$ cat config.mk
export PLATFORM = ihp-sg13g2
export DESIGN_NAME = serial_tx
export DESIGN_NICKNAME = d
export VERILOG_FILES = /design/src/rtl/serial_tx.sv
export SDC_FILE = /design/constraint.sdc
export NUM_CORES = 1
export LEC_CHECK = 0
export CAP_MARGIN = 10
export CORE_UTILIZATION = 40
export DETAILED_ROUTE_END_ITERATION = 7
export DONT_BUFFER_PORTS = 1
export SYNTH_ARGS = -nofsm -noshare
export SYNTH_HDL_FRONTEND = slang
export SYNTH_SLANG_ARGS = --single-unit
$ cat constraint.sdc
create_clock -name clk -period 1.35 [get_ports clk]
set_input_delay 0.0675 -clock clk [delete_from_list [all_inputs] [get_ports clk]]
set_output_delay 0.0675 -clock clk [all_outputs]
set_load 0.01 [all_outputs]
$ cat src/rtl/serial_tx.sv
// serial_tx: UART-style serial transmitter.
// Frame: one low start bit, DATA_W payload bits in LSB_FIRST order,
// an optional parity bit, then STOP_BITS high stop bits. Each bit is
// held for CLKS_PER_BIT cycles.
// Optional feature macro: SERIAL_TX_PARITY_EN adds one parity bit after the
// payload. The bit is even parity, or odd parity when PARITY_ODD=1.
module serial_tx #(
    parameter int DATA_W       = 8,
    parameter int CLKS_PER_BIT = 16,
    parameter int STOP_BITS    = 1,
    parameter int LSB_FIRST    = 1,
    parameter int PARITY_ODD   = 0
) (
    input  logic              clk,
    input  logic              reset,
    input  logic [DATA_W-1:0] data_i,
    input  logic              valid_i,
    output logic              ready_o,
    output logic              serial_o,
    output logic              busy_o,
    output logic              done_o
);

    localparam int CNT_W = (CLKS_PER_BIT > 1) ? $clog2(CLKS_PER_BIT) : 1;
    localparam int IDX_W = (DATA_W > 1) ? $clog2(DATA_W) : 1;

    localparam logic [CNT_W-1:0] CNT_MAX  = CNT_W'(CLKS_PER_BIT - 1);
    localparam logic [IDX_W-1:0] IDX_MAX  = IDX_W'(DATA_W - 1);
    localparam logic             STOP_MAX = 1'(STOP_BITS - 1);

    localparam logic [2:0] IDLE   = 3'd0;
    localparam logic [2:0] START  = 3'd1;
    localparam logic [2:0] DATA   = 3'd2;
`ifdef SERIAL_TX_PARITY_EN
    localparam logic [2:0] PARITY = 3'd3;
`endif
    localparam logic [2:0] STOP   = 3'd4;

    // Illegal parameter values are rejected when the design is elaborated.
    if (DATA_W < 1 || DATA_W > 32) begin : g_bad_data_w
        $error("serial_tx: DATA_W must be 1..32");
    end
    if (CLKS_PER_BIT < 1) begin : g_bad_clks
        $error("serial_tx: CLKS_PER_BIT must be >= 1");
    end
    if (STOP_BITS != 1 && STOP_BITS != 2) begin : g_bad_stop
        $error("serial_tx: STOP_BITS must be 1 or 2");
    end
    if (PARITY_ODD != 0 && PARITY_ODD != 1) begin : g_bad_parity_odd
        $error("serial_tx: PARITY_ODD must be 0 or 1");
    end

    logic [2:0]        state;
    logic [CNT_W-1:0]  cnt;
    logic [IDX_W-1:0]  bit_cnt;
    logic              stop_cnt;
    logic [DATA_W-1:0] shreg;
    logic              data_bit;
`ifdef SERIAL_TX_PARITY_EN
    logic              parity_bit;

    // The parity bit makes the total count of ones even.
    // With PARITY_ODD=1 the bit is inverted, so the total count is odd.
    function automatic logic calc_parity(input logic [DATA_W-1:0] d);
        return (^d) ^ (PARITY_ODD != 0);
    endfunction
`endif

    // Advance the shift register so the next payload bit sits at the output end.
    function automatic logic [DATA_W-1:0] shift_next(input logic [DATA_W-1:0] v);
        if (LSB_FIRST != 0) begin
            return v >> 1;
        end
        return v << 1;
    endfunction

    assign data_bit = (LSB_FIRST != 0) ? shreg[0] : shreg[DATA_W-1];
    assign ready_o  = (state == IDLE);
    assign busy_o   = (state != IDLE);

    // Drive the serial line from the current state. The line is high whenever no frame is being sent.
    always_comb begin
        serial_o = 1'b1;
        case (state)
            START:  serial_o = 1'b0;
            DATA:   serial_o = data_bit;
`ifdef SERIAL_TX_PARITY_EN
            PARITY: serial_o = parity_bit;
`endif
            default: serial_o = 1'b1;
        endcase
    end

    // Frame sequencer: handshake capture, per-bit down-counter, state advance, done pulse.
    always_ff @(posedge clk) begin
        if (reset) begin
            state      <= IDLE;
            cnt        <= '0;
            bit_cnt    <= '0;
            stop_cnt   <= 1'b0;
            shreg      <= '0;
            done_o     <= 1'b0;
`ifdef SERIAL_TX_PARITY_EN
            parity_bit <= 1'b0;
`endif
        end else begin
            done_o <= 1'b0;
            case (state)
                IDLE: begin
                    if (valid_i) begin
                        shreg      <= data_i;
                        cnt        <= CNT_MAX;
                        stop_cnt   <= STOP_MAX;
                        state      <= START;
`ifdef SERIAL_TX_PARITY_EN
                        parity_bit <= calc_parity(data_i);
`endif
                    end
                end
                START: begin
                    if (cnt == '0) begin
                        cnt     <= CNT_MAX;
                        bit_cnt <= IDX_MAX;
                        state   <= DATA;
                    end else begin
                        cnt <= cnt - CNT_W'(1);
                    end
                end
                DATA: begin
                    if (cnt == '0) begin
                        cnt   <= CNT_MAX;
                        shreg <= shift_next(shreg);
                        if (bit_cnt == '0) begin
`ifdef SERIAL_TX_PARITY_EN
                            state <= PARITY;
`else
                            state <= STOP;
`endif
                        end else begin
                            bit_cnt <= bit_cnt - IDX_W'(1);
                        end
                    end else begin
                        cnt <= cnt - CNT_W'(1);
                    end
                end
`ifdef SERIAL_TX_PARITY_EN
                PARITY: begin
                    if (cnt == '0) begin
                        cnt   <= CNT_MAX;
                        state <= STOP;
                    end else begin
                        cnt <= cnt - CNT_W'(1);
                    end
                end
`endif
                STOP: begin
                    if (cnt == '0) begin
                        if (stop_cnt == 1'b0) begin
                            state  <= IDLE;
                            done_o <= 1'b1;
                        end else begin
                            stop_cnt <= 1'b0;
                            cnt      <= CNT_MAX;
                        end
                    end else begin
                        cnt <= cnt - CNT_W'(1);
                    end
                end
                default: state <= IDLE;
            endcase
        end
    end

endmodule
==> flow_metrics.tcl, run 1 <==
set metrics [dict create \
    outcome "finished clean" \
    pwr-share-seq_pct 63.6 \
    grt.overflow.total 0 \
    grt_start_max_net_pins 19 \
    root_buffer "buf_4" \
    critPathKind "register to output port" \
    power_density_nw_per_um2 571 \
    layout_common_cells "19 x dfrbpq_1, 19 x tiehi, 14 x a21oi_1" \
    drc_errors 0 \
    synth_xor_area_share_pct 0 \
    nets 179 \
    tns_ps 0 \
    worstPathRequired_ps 1280 \
    rsz0062_at_grt "false" \
    synth.area.top_cells "dfrbpq_1 44%, mux2_1 6.8%, a21oi_1 6.0%" \
    r2r_start "state[1]" \
    drv_slew 0 \
    die_y_um 108 \
    muxShareOfSynthArea_pct 6.81 \
    cts_tree "done" \
    finalSetupViolCount 0 \
    power.internal_mw 1.07 \
    taps 0 \
    syn_area_um2 2130 \
    switchingPower_mw 0.284 \
    worstSetupStartpoint "state[1]" \
    grt_pass1_vias 998 \
    first_pass_iters 4 \
    syn_inst 142 \
    clk_path_buf_depth 2 \
    clock-sinks 19 \
    antenna_found_initial 0 \
    yosysTopAreaCellShare_pct 43.7 \
    crit_chain "inv_1, buf_1, nand2_1, inv_1" \
    antenna_cells 0 \
    synth_comb_area_leader "simple AND/OR/NAND/NOR gates" \
    gp_congestion 0.444 \
    synth.avg_cell_area_um2 15.0 \
    worstPathArrival_ps 1010 \
    port_buffers 0 \
    period_needed_ps 1080 \
    clock_skew_ps 6.86 \
    initialDrtViolationCount 36 \
    period_share_pct 79.9 \
    wl_metal3_um 1480 \
    wl_metal4_um 93 \
    vias_per_cell 5.98 \
    ys_types 28 \
    hp-class "input port to register" \
    maxCapViolCount 0 \
    start_util_pct 43.2 \
    dp_hpwl_um 2650 \
    slowest_delay_ps 240 \
    row_count 18 \
    die_area_um2 11700 \
    yosys_warnings 1 \
    coreArea_um2 4930 \
    cts_resized 0 \
    grt_pass1_wl_um 5950 \
    ys_seq_area_share_pct 43.7 \
    grt_use_total_pct 4.57 \
    synth_area_leader_cell "dfrbpq_1" \
    cts_htree_levels 2 \
    clkPwrFrac_pct 19.9 \
    power_frac_comb_pct 16.5 \
    ant_nets 0 \
    crit_path_end_kind "output port" \
    drv_fanout 0 \
    switching_share_pct 21.1 \
    cp_max_fo 8 \
    hold_viol_final 0 \
    slew_headroom_pct 91.4 \
    vias 999 \
    vdd_drop_max_mv 5.40 \
    wl_metal2_um 2070 \
    numCtsBuffers 5 \
    area_delta_synth_final_pct 10.9 \
    fin_util_pct 47.9 \
    wl_per_cell_um 21.8 \
    synth_top_flop_cell "dfrbpq_1" \
    max_freq_mhz 927 \
    synth_simple_gate_area_share_pct 29.1 \
    ys_ff_latch 19 \
    drt_wl_total_um 3650 \
    drive_above_1_share_pct 5.39 \
    crit_path_start_kind "register" \
    die_x_um 108 \
    min_from "reset" \
    synth_compound_area_share_pct 14.3 \
    clock_latency_ps 190 \
    path_clk_slew_ps 40 \
    io_pins 15 \
    crit_top_cell "inv_1" \
    cp_slowest_cell "dfrbpq_1" \
    p_leak_nw 167 \
    tightest_slew_ps 216 \
]
[Yosys cell counts (all sizes together), types with 3 or more instances]
cell type	n
dfrbpq	19
a21oi	14
nand3	12
buf	10
o21ai	10
inv	9
nor2b	9
nor3	9
mux2	8
nor2	7
and3	6
nand2	5
nand2b	5
or2	4
a22oi	3
nor4	3
[state kept, by name, summed over array words and instances (netlist names)]
register and cells:
bit_cnt 3, done_o 1, shreg 8, state 3, cnt 4
[path summary, 6_finish.rpt]
| kind | slack (ps) | end | depth (start not counted) |
|---|---|---|---|
| hold reg to reg | 340 | bit_cnt[2] | 2 |
| setup / recovery | 270 | ready_o | 4 |
| setup reg to reg | 280 | cnt[0] | 5 |
| hold / removal | 40 | shreg[7] | 2 |
[per-stage QoR]
step	hold WS, ps	power, mW	instances	instance area, µm²	setup WS [ps]
4_1_cts	33.4	1.36	166	2360	259
3_5_place_dp	136	1.08	158	2250	319
6_report	38.8	1.35	167	2360	271
3_3_place_gp	137	1.07	158	2250	335
5_1_grt	27.4	1.41	167	2360	162
2_1_floorplan	228	1.04	160	2260	317
[power groups by stage]
stage / Combinational, mW / Sequential (mW) / Clock (mW)
3_3_place_gp: 0.208 / 0.866 / 0
6_report: 0.222 / 0.858 / 0.269
2_1_floorplan: 0.184 / 0.857 / 0
4_1_cts: 0.222 / 0.859 / 0.277
3_5_place_dp: 0.213 / 0.868 / 0
5_1_grt: 0.249 / 0.865 / 0.296
[logic make-up (layout without fill, tap and decap cells)]
group           after synthesis  in the layout
mux                           8              8
buf+inv                      19             26
compound gates               31             31
other cells                   1             19
flops                        19             19
simple gates                 64             64
[per-layer routing]
| layer | part of all wire, % | up-vias | GRT usage [%] |
|---|---|---|---|
| Metal5 | 0 | - | 0 |
| Metal1 | - | 540 | - |
| Metal3 | 41 | 21 | 7.04 |
| Metal2 | 57 | 438 | 11.9 |
| Metal4 | 2.6 | 0 | 0 |
[cell type report]
class / instances / area [µm²]
clock buffer: 5 / 72.6
clock inverter: 1 / 5.44
fill: 294 / 2570
inverter: 9 / 49.0
multi-input combinational: 103 / 1070
sequential: 19 / 931
tie: 19 / 138
timing repair buffer: 11 / 98.0
[worst max-delay path: cells and delay by family, from the launching register on]
kind,cells,cell delay [ps]
buf+inv,3,420
flops,1,240
simple gates,1,160
[repair_timing]
item,CTS,global route
setup buffers,0,0
hold buffers,2,0
endpoints found under the hold margin,10,0
Note: power is estimated with default switching activity, not from simulation.
==> run 2: changes to the inputs <==
==> constraint.sdc (replaced) <==
create_clock -name clk -period 1.1 [get_ports clk]
set_input_delay 0.055 -clock clk [delete_from_list [all_inputs] [get_ports clk]]
set_output_delay 0.055 -clock clk [all_outputs]
set_load 0.01 [all_outputs]
==> flow_metrics.tcl, run 2 (synthesis results as in run 1) <==
set metrics [dict create \
    drt_wl_total_um 3800 \
    port_buffers 0 \
    start_util_pct 43.2 \
    worstPathRequired_ps 1150 \
    finalPower_mw 1.68 \
    hold_viol_final 0 \
    top_usage_layer "Metal2" \
    drive_above_1_share_pct 11.0 \
    cts_tree "done" \
    power_density_nw_per_um2 688 \
    crit_path_start_kind "register" \
    clock_skew_ps 6.34 \
    drv_slew 0 \
    crit_path_end_kind "register" \
    grt_start_max_net_pins 19 \
    top_register "shreg" \
    nets 185 \
    drv_fanout 0 \
    clock_latency_ps 190 \
    tightest_slew_ps 196 \
    numCtsBuffers 5 \
    layout_common_cells "19 x tiehi, 16 x dfrbpq_1, 14 x a21oi_1" \
    gp_congestion 0.444 \
    outcome "finished clean" \
    grt_pass1_wl_um 6160 \
    dp_hpwl_um 2830 \
    vias 1044 \
    io_pins 15 \
    drc_errors 0 \
    initialDrtViolationCount 48 \
    max_freq_mhz 979 \
    metal2_usage_pct 13.9 \
    clk_path_buf_depth 2 \
    grt_use_metal4_pct 0 \
    slowest_delay_ps 250 \
    wl_per_cell_um 22.0 \
    maxCapViolCount 0 \
    p_leak_nw 166 \
    clock-sinks 19 \
    die_x_um 108 \
    ant_nets 0 \
    rsz0062_at_grt "false" \
    hp-class "input port to register" \
    finalSetupViolCount 0 \
    path_buf_inv 1 \
    grt.metal3_usage_pct 6.25 \
    slew_headroom_pct 92.2 \
    cpLargestDelayFamily "simple AND/OR/NAND/NOR gates" \
    row_count 18 \
    die_y_um 108 \
    cts_htree_levels 2 \
    fillCellCount 288 \
    dpl-instance-area_um2 2280 \
    antenna_found_initial 0 \
    period_needed_ps 1020 \
    first_pass_iters 4 \
    area_delta_synth_final_pct 14.7 \
    path_clk_slew_ps 40 \
    grt_use_total_pct 4.78 \
    antenna_cells 0 \
    coreArea_um2 4930 \
    largest_reg_flops 8 \
    root_buffer "buf_4" \
    crit_chain "or2_1, buf_1, nor2_1, and3_1, a221oi_1" \
    cp_slowest_cell "dfrbpq_1" \
    period_share_pct 92.9 \
    vdd_drop_max_mv 5.19 \
    taps 0 \
    die_area_um2 11700 \
    worstPathArrival_ps 1070 \
    grt.overflow.total 0 \
    tns_ps 0 \
    top_regs "shreg (8), cnt (4)" \
    cp_max_fo 8 \
    postLayoutCellArea_um2 2450 \
    grt_pass1_vias 987 \
    critPathKind "register to register" \
    final_common_cell "tiehi" \
    vias_per_cell 6.03 \
]
run 2: path summary, 6_finish.rpt:
kind | slack [ps] | end | cells past startpoint | from
hold / removal | 20 | shreg[0] | 2 | reset
hold reg to reg | 330 | bit_cnt[2] | 2 | bit_cnt[2]
setup / recovery | 80 | bit_cnt[1] | 5 | state[0]
setup reg to reg | 80 | bit_cnt[1] | 5 | state[0]
run 2: through the flow:
step           util (%)  hold slack [ps]  setup slack [ps]  instances
2_1_floorplan         -              215              67.3        160
3_3_place_gp       46.2              126              81.9        160
3_5_place_dp       46.2              126              64.8        160
4_1_cts            48.5             20.3              42.8        168
5_1_grt            49.6             4.99              5.22        173
6_report           49.6             20.4              78.6        173
run 2: layout make-up:
type / count / area, µm² / share of cell area [%]
Clock buffer: 5 / 72.6 / 2.97
Clock inverter: 1 / 5.44 / 0.223
Inverter: 9 / 49.0 / 2.00
Multi-Input combinational cell: 103 / 1080 / 44.1
Sequential cell: 19 / 936 / 38.3
Tie cell: 19 / 138 / 5.64
Timing Repair Buffer: 17 / 165 / 6.75
run 2: where the power goes:
group / switching [mW] / internal [mW] / total (mW)
clock network: 0.158 / 0.170 / 0.328
registers: 0.0392 / 1.02 / 1.06
logic: 0.158 / 0.137 / 0.295
total: 0.355 / 1.33 / 1.68
run 2: timing repair:
| item | CTS | global route |
|---|---|---|
| endpoints found under the hold margin | 10 | 0 |
| setup buffers | 0 | 4 |
| hold buffers | 2 | 0 |
| endpoints found under the setup margin | 0 | 16 |
| resized for setup | 0 | 6 |
run 2: routing by layer:
layer	wire [µm]	share of wire, %	vias to the layer above
Metal5	14	0.37	-
Metal4	97	2.6	4
Metal3	1450	38	26
Metal2	2240	59	454
Metal1	-	-	560
==> run 3: changes to the inputs <==
--- a/config.mk
+++ b/config.mk
@@ -6,7 +6,7 @@
 export NUM_CORES = 1
 export LEC_CHECK = 0
 export CAP_MARGIN = 10
-export CORE_UTILIZATION = 40
+export CORE_UTILIZATION = 42
 export DETAILED_ROUTE_END_ITERATION = 7
 export DONT_BUFFER_PORTS = 1
 export SYNTH_ARGS = -nofsm -noshare
==> flow_metrics.tcl, run 3 (synthesis results as in run 1) <==
set metrics [dict create \
    rsz0062_at_grt "true" \
    critPathKind "register to register" \
    antenna_found_initial 0 \
    cp_max_fo 6 \
    dp_slack_ps 78.8 \
    drv_slew 0 \
    drive_above_1_share_pct 8.57 \
    crit_path_end_kind "register" \
    vias 1046 \
    ant_nets 0 \
    drc_errors 0 \
    drv_fanout 0 \
    vias_per_cell 5.98 \
    antenna_cells 0 \
    path_clk_slew_ps 40 \
    coreArea_um2 4800 \
    grt.overflow.total 0 \
    max_freq_mhz 957 \
    outcome "finished clean" \
    clkPwrFrac_pct 18.9 \
    wl_metal4_um 108 \
    wl_metal2_um 2240 \
    start_util_pct 44.4 \
    vdd_drop_max_mv 4.25 \
    numCtsBuffers 5 \
    wl_metal3_um 1520 \
    gp_congestion 0.443 \
    drt_wl_total_um 3860 \
    cts_htree_levels 2 \
    io_pins 15 \
    wl_per_cell_um 22.1 \
    cts_tree "done" \
    clock_latency_ps 180 \
    tns_ps 0 \
    die_x_um 106 \
    die_y_um 106 \
    grt_pass1_wl_um 5910 \
    nets 187 \
    hold_viol_final 0 \
    switching_share_pct 20.9 \
    root_buffer "buf_4" \
    taps 0 \
    clock_skew_ps 2.68 \
    pwr-share-seq_pct 63.3 \
    switchingPower_mw 0.350 \
    grt_start_max_net_pins 19 \
    period_share_pct 95.0 \
    final_common_cell "tiehi" \
    period_needed_ps 1040 \
    finalSetupViolCount 0 \
    grt_pass1_vias 992 \
    power.internal_mw 1.33 \
    port_buffers 0 \
    crit_path_start_kind "register" \
    dp_hpwl_um 2680 \
    die_area_um2 11300 \
    worstPathRequired_ps 1160 \
    slew_headroom_pct 91.8 \
    worstPathArrival_ps 1100 \
    tightest_slew_ps 207 \
    row_count 18 \
    first_pass_iters 4 \
    power_frac_comb_pct 17.8 \
    area_delta_synth_final_pct 14.2 \
    setup_ws_ps 55.0 \
    p_leak_nw 158 \
    maxCapViolCount 0 \
    clock-sinks 19 \
    largest_reg_flops 8 \
    hp-class "input port to register" \
    initialDrtViolationCount 75 \
    layout_common_cells "19 x tiehi, 17 x dfrbpq_1, 15 x buf_1" \
    clk_path_buf_depth 2 \
    grt_use_total_pct 4.87 \
    top_register "shreg" \
    top_regs "shreg (8), cnt (4)" \
    power_density_nw_per_um2 688 \
]
## run 3: final timing paths
path | startpoint | endpoint | slack, ps | cells past startpoint
worst max-delay path | cnt[3] | bit_cnt[1] | 60 | 5
worst min-delay path | reset | state[0] | 3 | 3
worst max register to register | cnt[3] | bit_cnt[1] | 60 | 5
worst min register to register | bit_cnt[2] | bit_cnt[2] | 340 | 2
## run 3: per-layer routing
metal / share of wire [%] / GRT usage (%)
Metal2: 58 / 13.0
Metal3: 39 / 7.19
Metal4: 2.8 / 0
Metal5: 0 / 0
## run 3: final cells by class
| type | count | area [µm²] |
|---|---|---|
| clock buffers | 5 | 72.6 |
| clock inverters | 1 | 5.44 |
| fillers | 275 | 2370 |
| inverters | 9 | 49.0 |
| multi-input cells | 103 | 1080 |
| flip-flops and latches | 19 | 934 |
| tie cells | 19 | 138 |
| repair buffers | 19 | 158 |
## run 3: power by group through the flow
stage / clock network (mW) / registers [mW] / logic [mW]
6_report: 0.317 / 1.06 / 0.299
5_1_grt: 0.360 / 1.07 / 0.334
4_1_cts: 0.331 / 1.06 / 0.273
3_5_place_dp: 0 / 1.07 / 0.266
3_3_place_gp: 0 / 1.06 / 0.259
2_1_floorplan: 0 / 1.05 / 0.226
## run 3: through the flow
step / cells / instance area, µm² / hold WS [ps] / power [mW] / utilization, %
finish: 175 / 2430 / 2.56 / 1.68 / 50.7
global route: 175 / 2430 / 16.1 / 1.76 / 50.7
CTS: 167 / 2360 / 6.22 / 1.66 / 49.2
detailed placement: 160 / 2270 / 126 / 1.33 / 47.3
global placement: 160 / 2270 / 125 / 1.32 / 47.3
floorplan: 160 / 2260 / 215 / 1.28 / -
## run 3: worst max-delay path: stages (launching register included)
cell,delay (ps)
dfrbpq_2,200
nor4_2,200
nor2b_2,230
buf_1,110
and3_1,100
a221oi_1,70
## run 3: repair_timing
action | 4_1_cts | 5_1_grt
hold endpoints to repair | 10 | 0
hold buffers | 1 | 0
setup buffers | 0 | 7
gates resized for setup | 0 | 4
setup endpoints to repair | 0 | 13
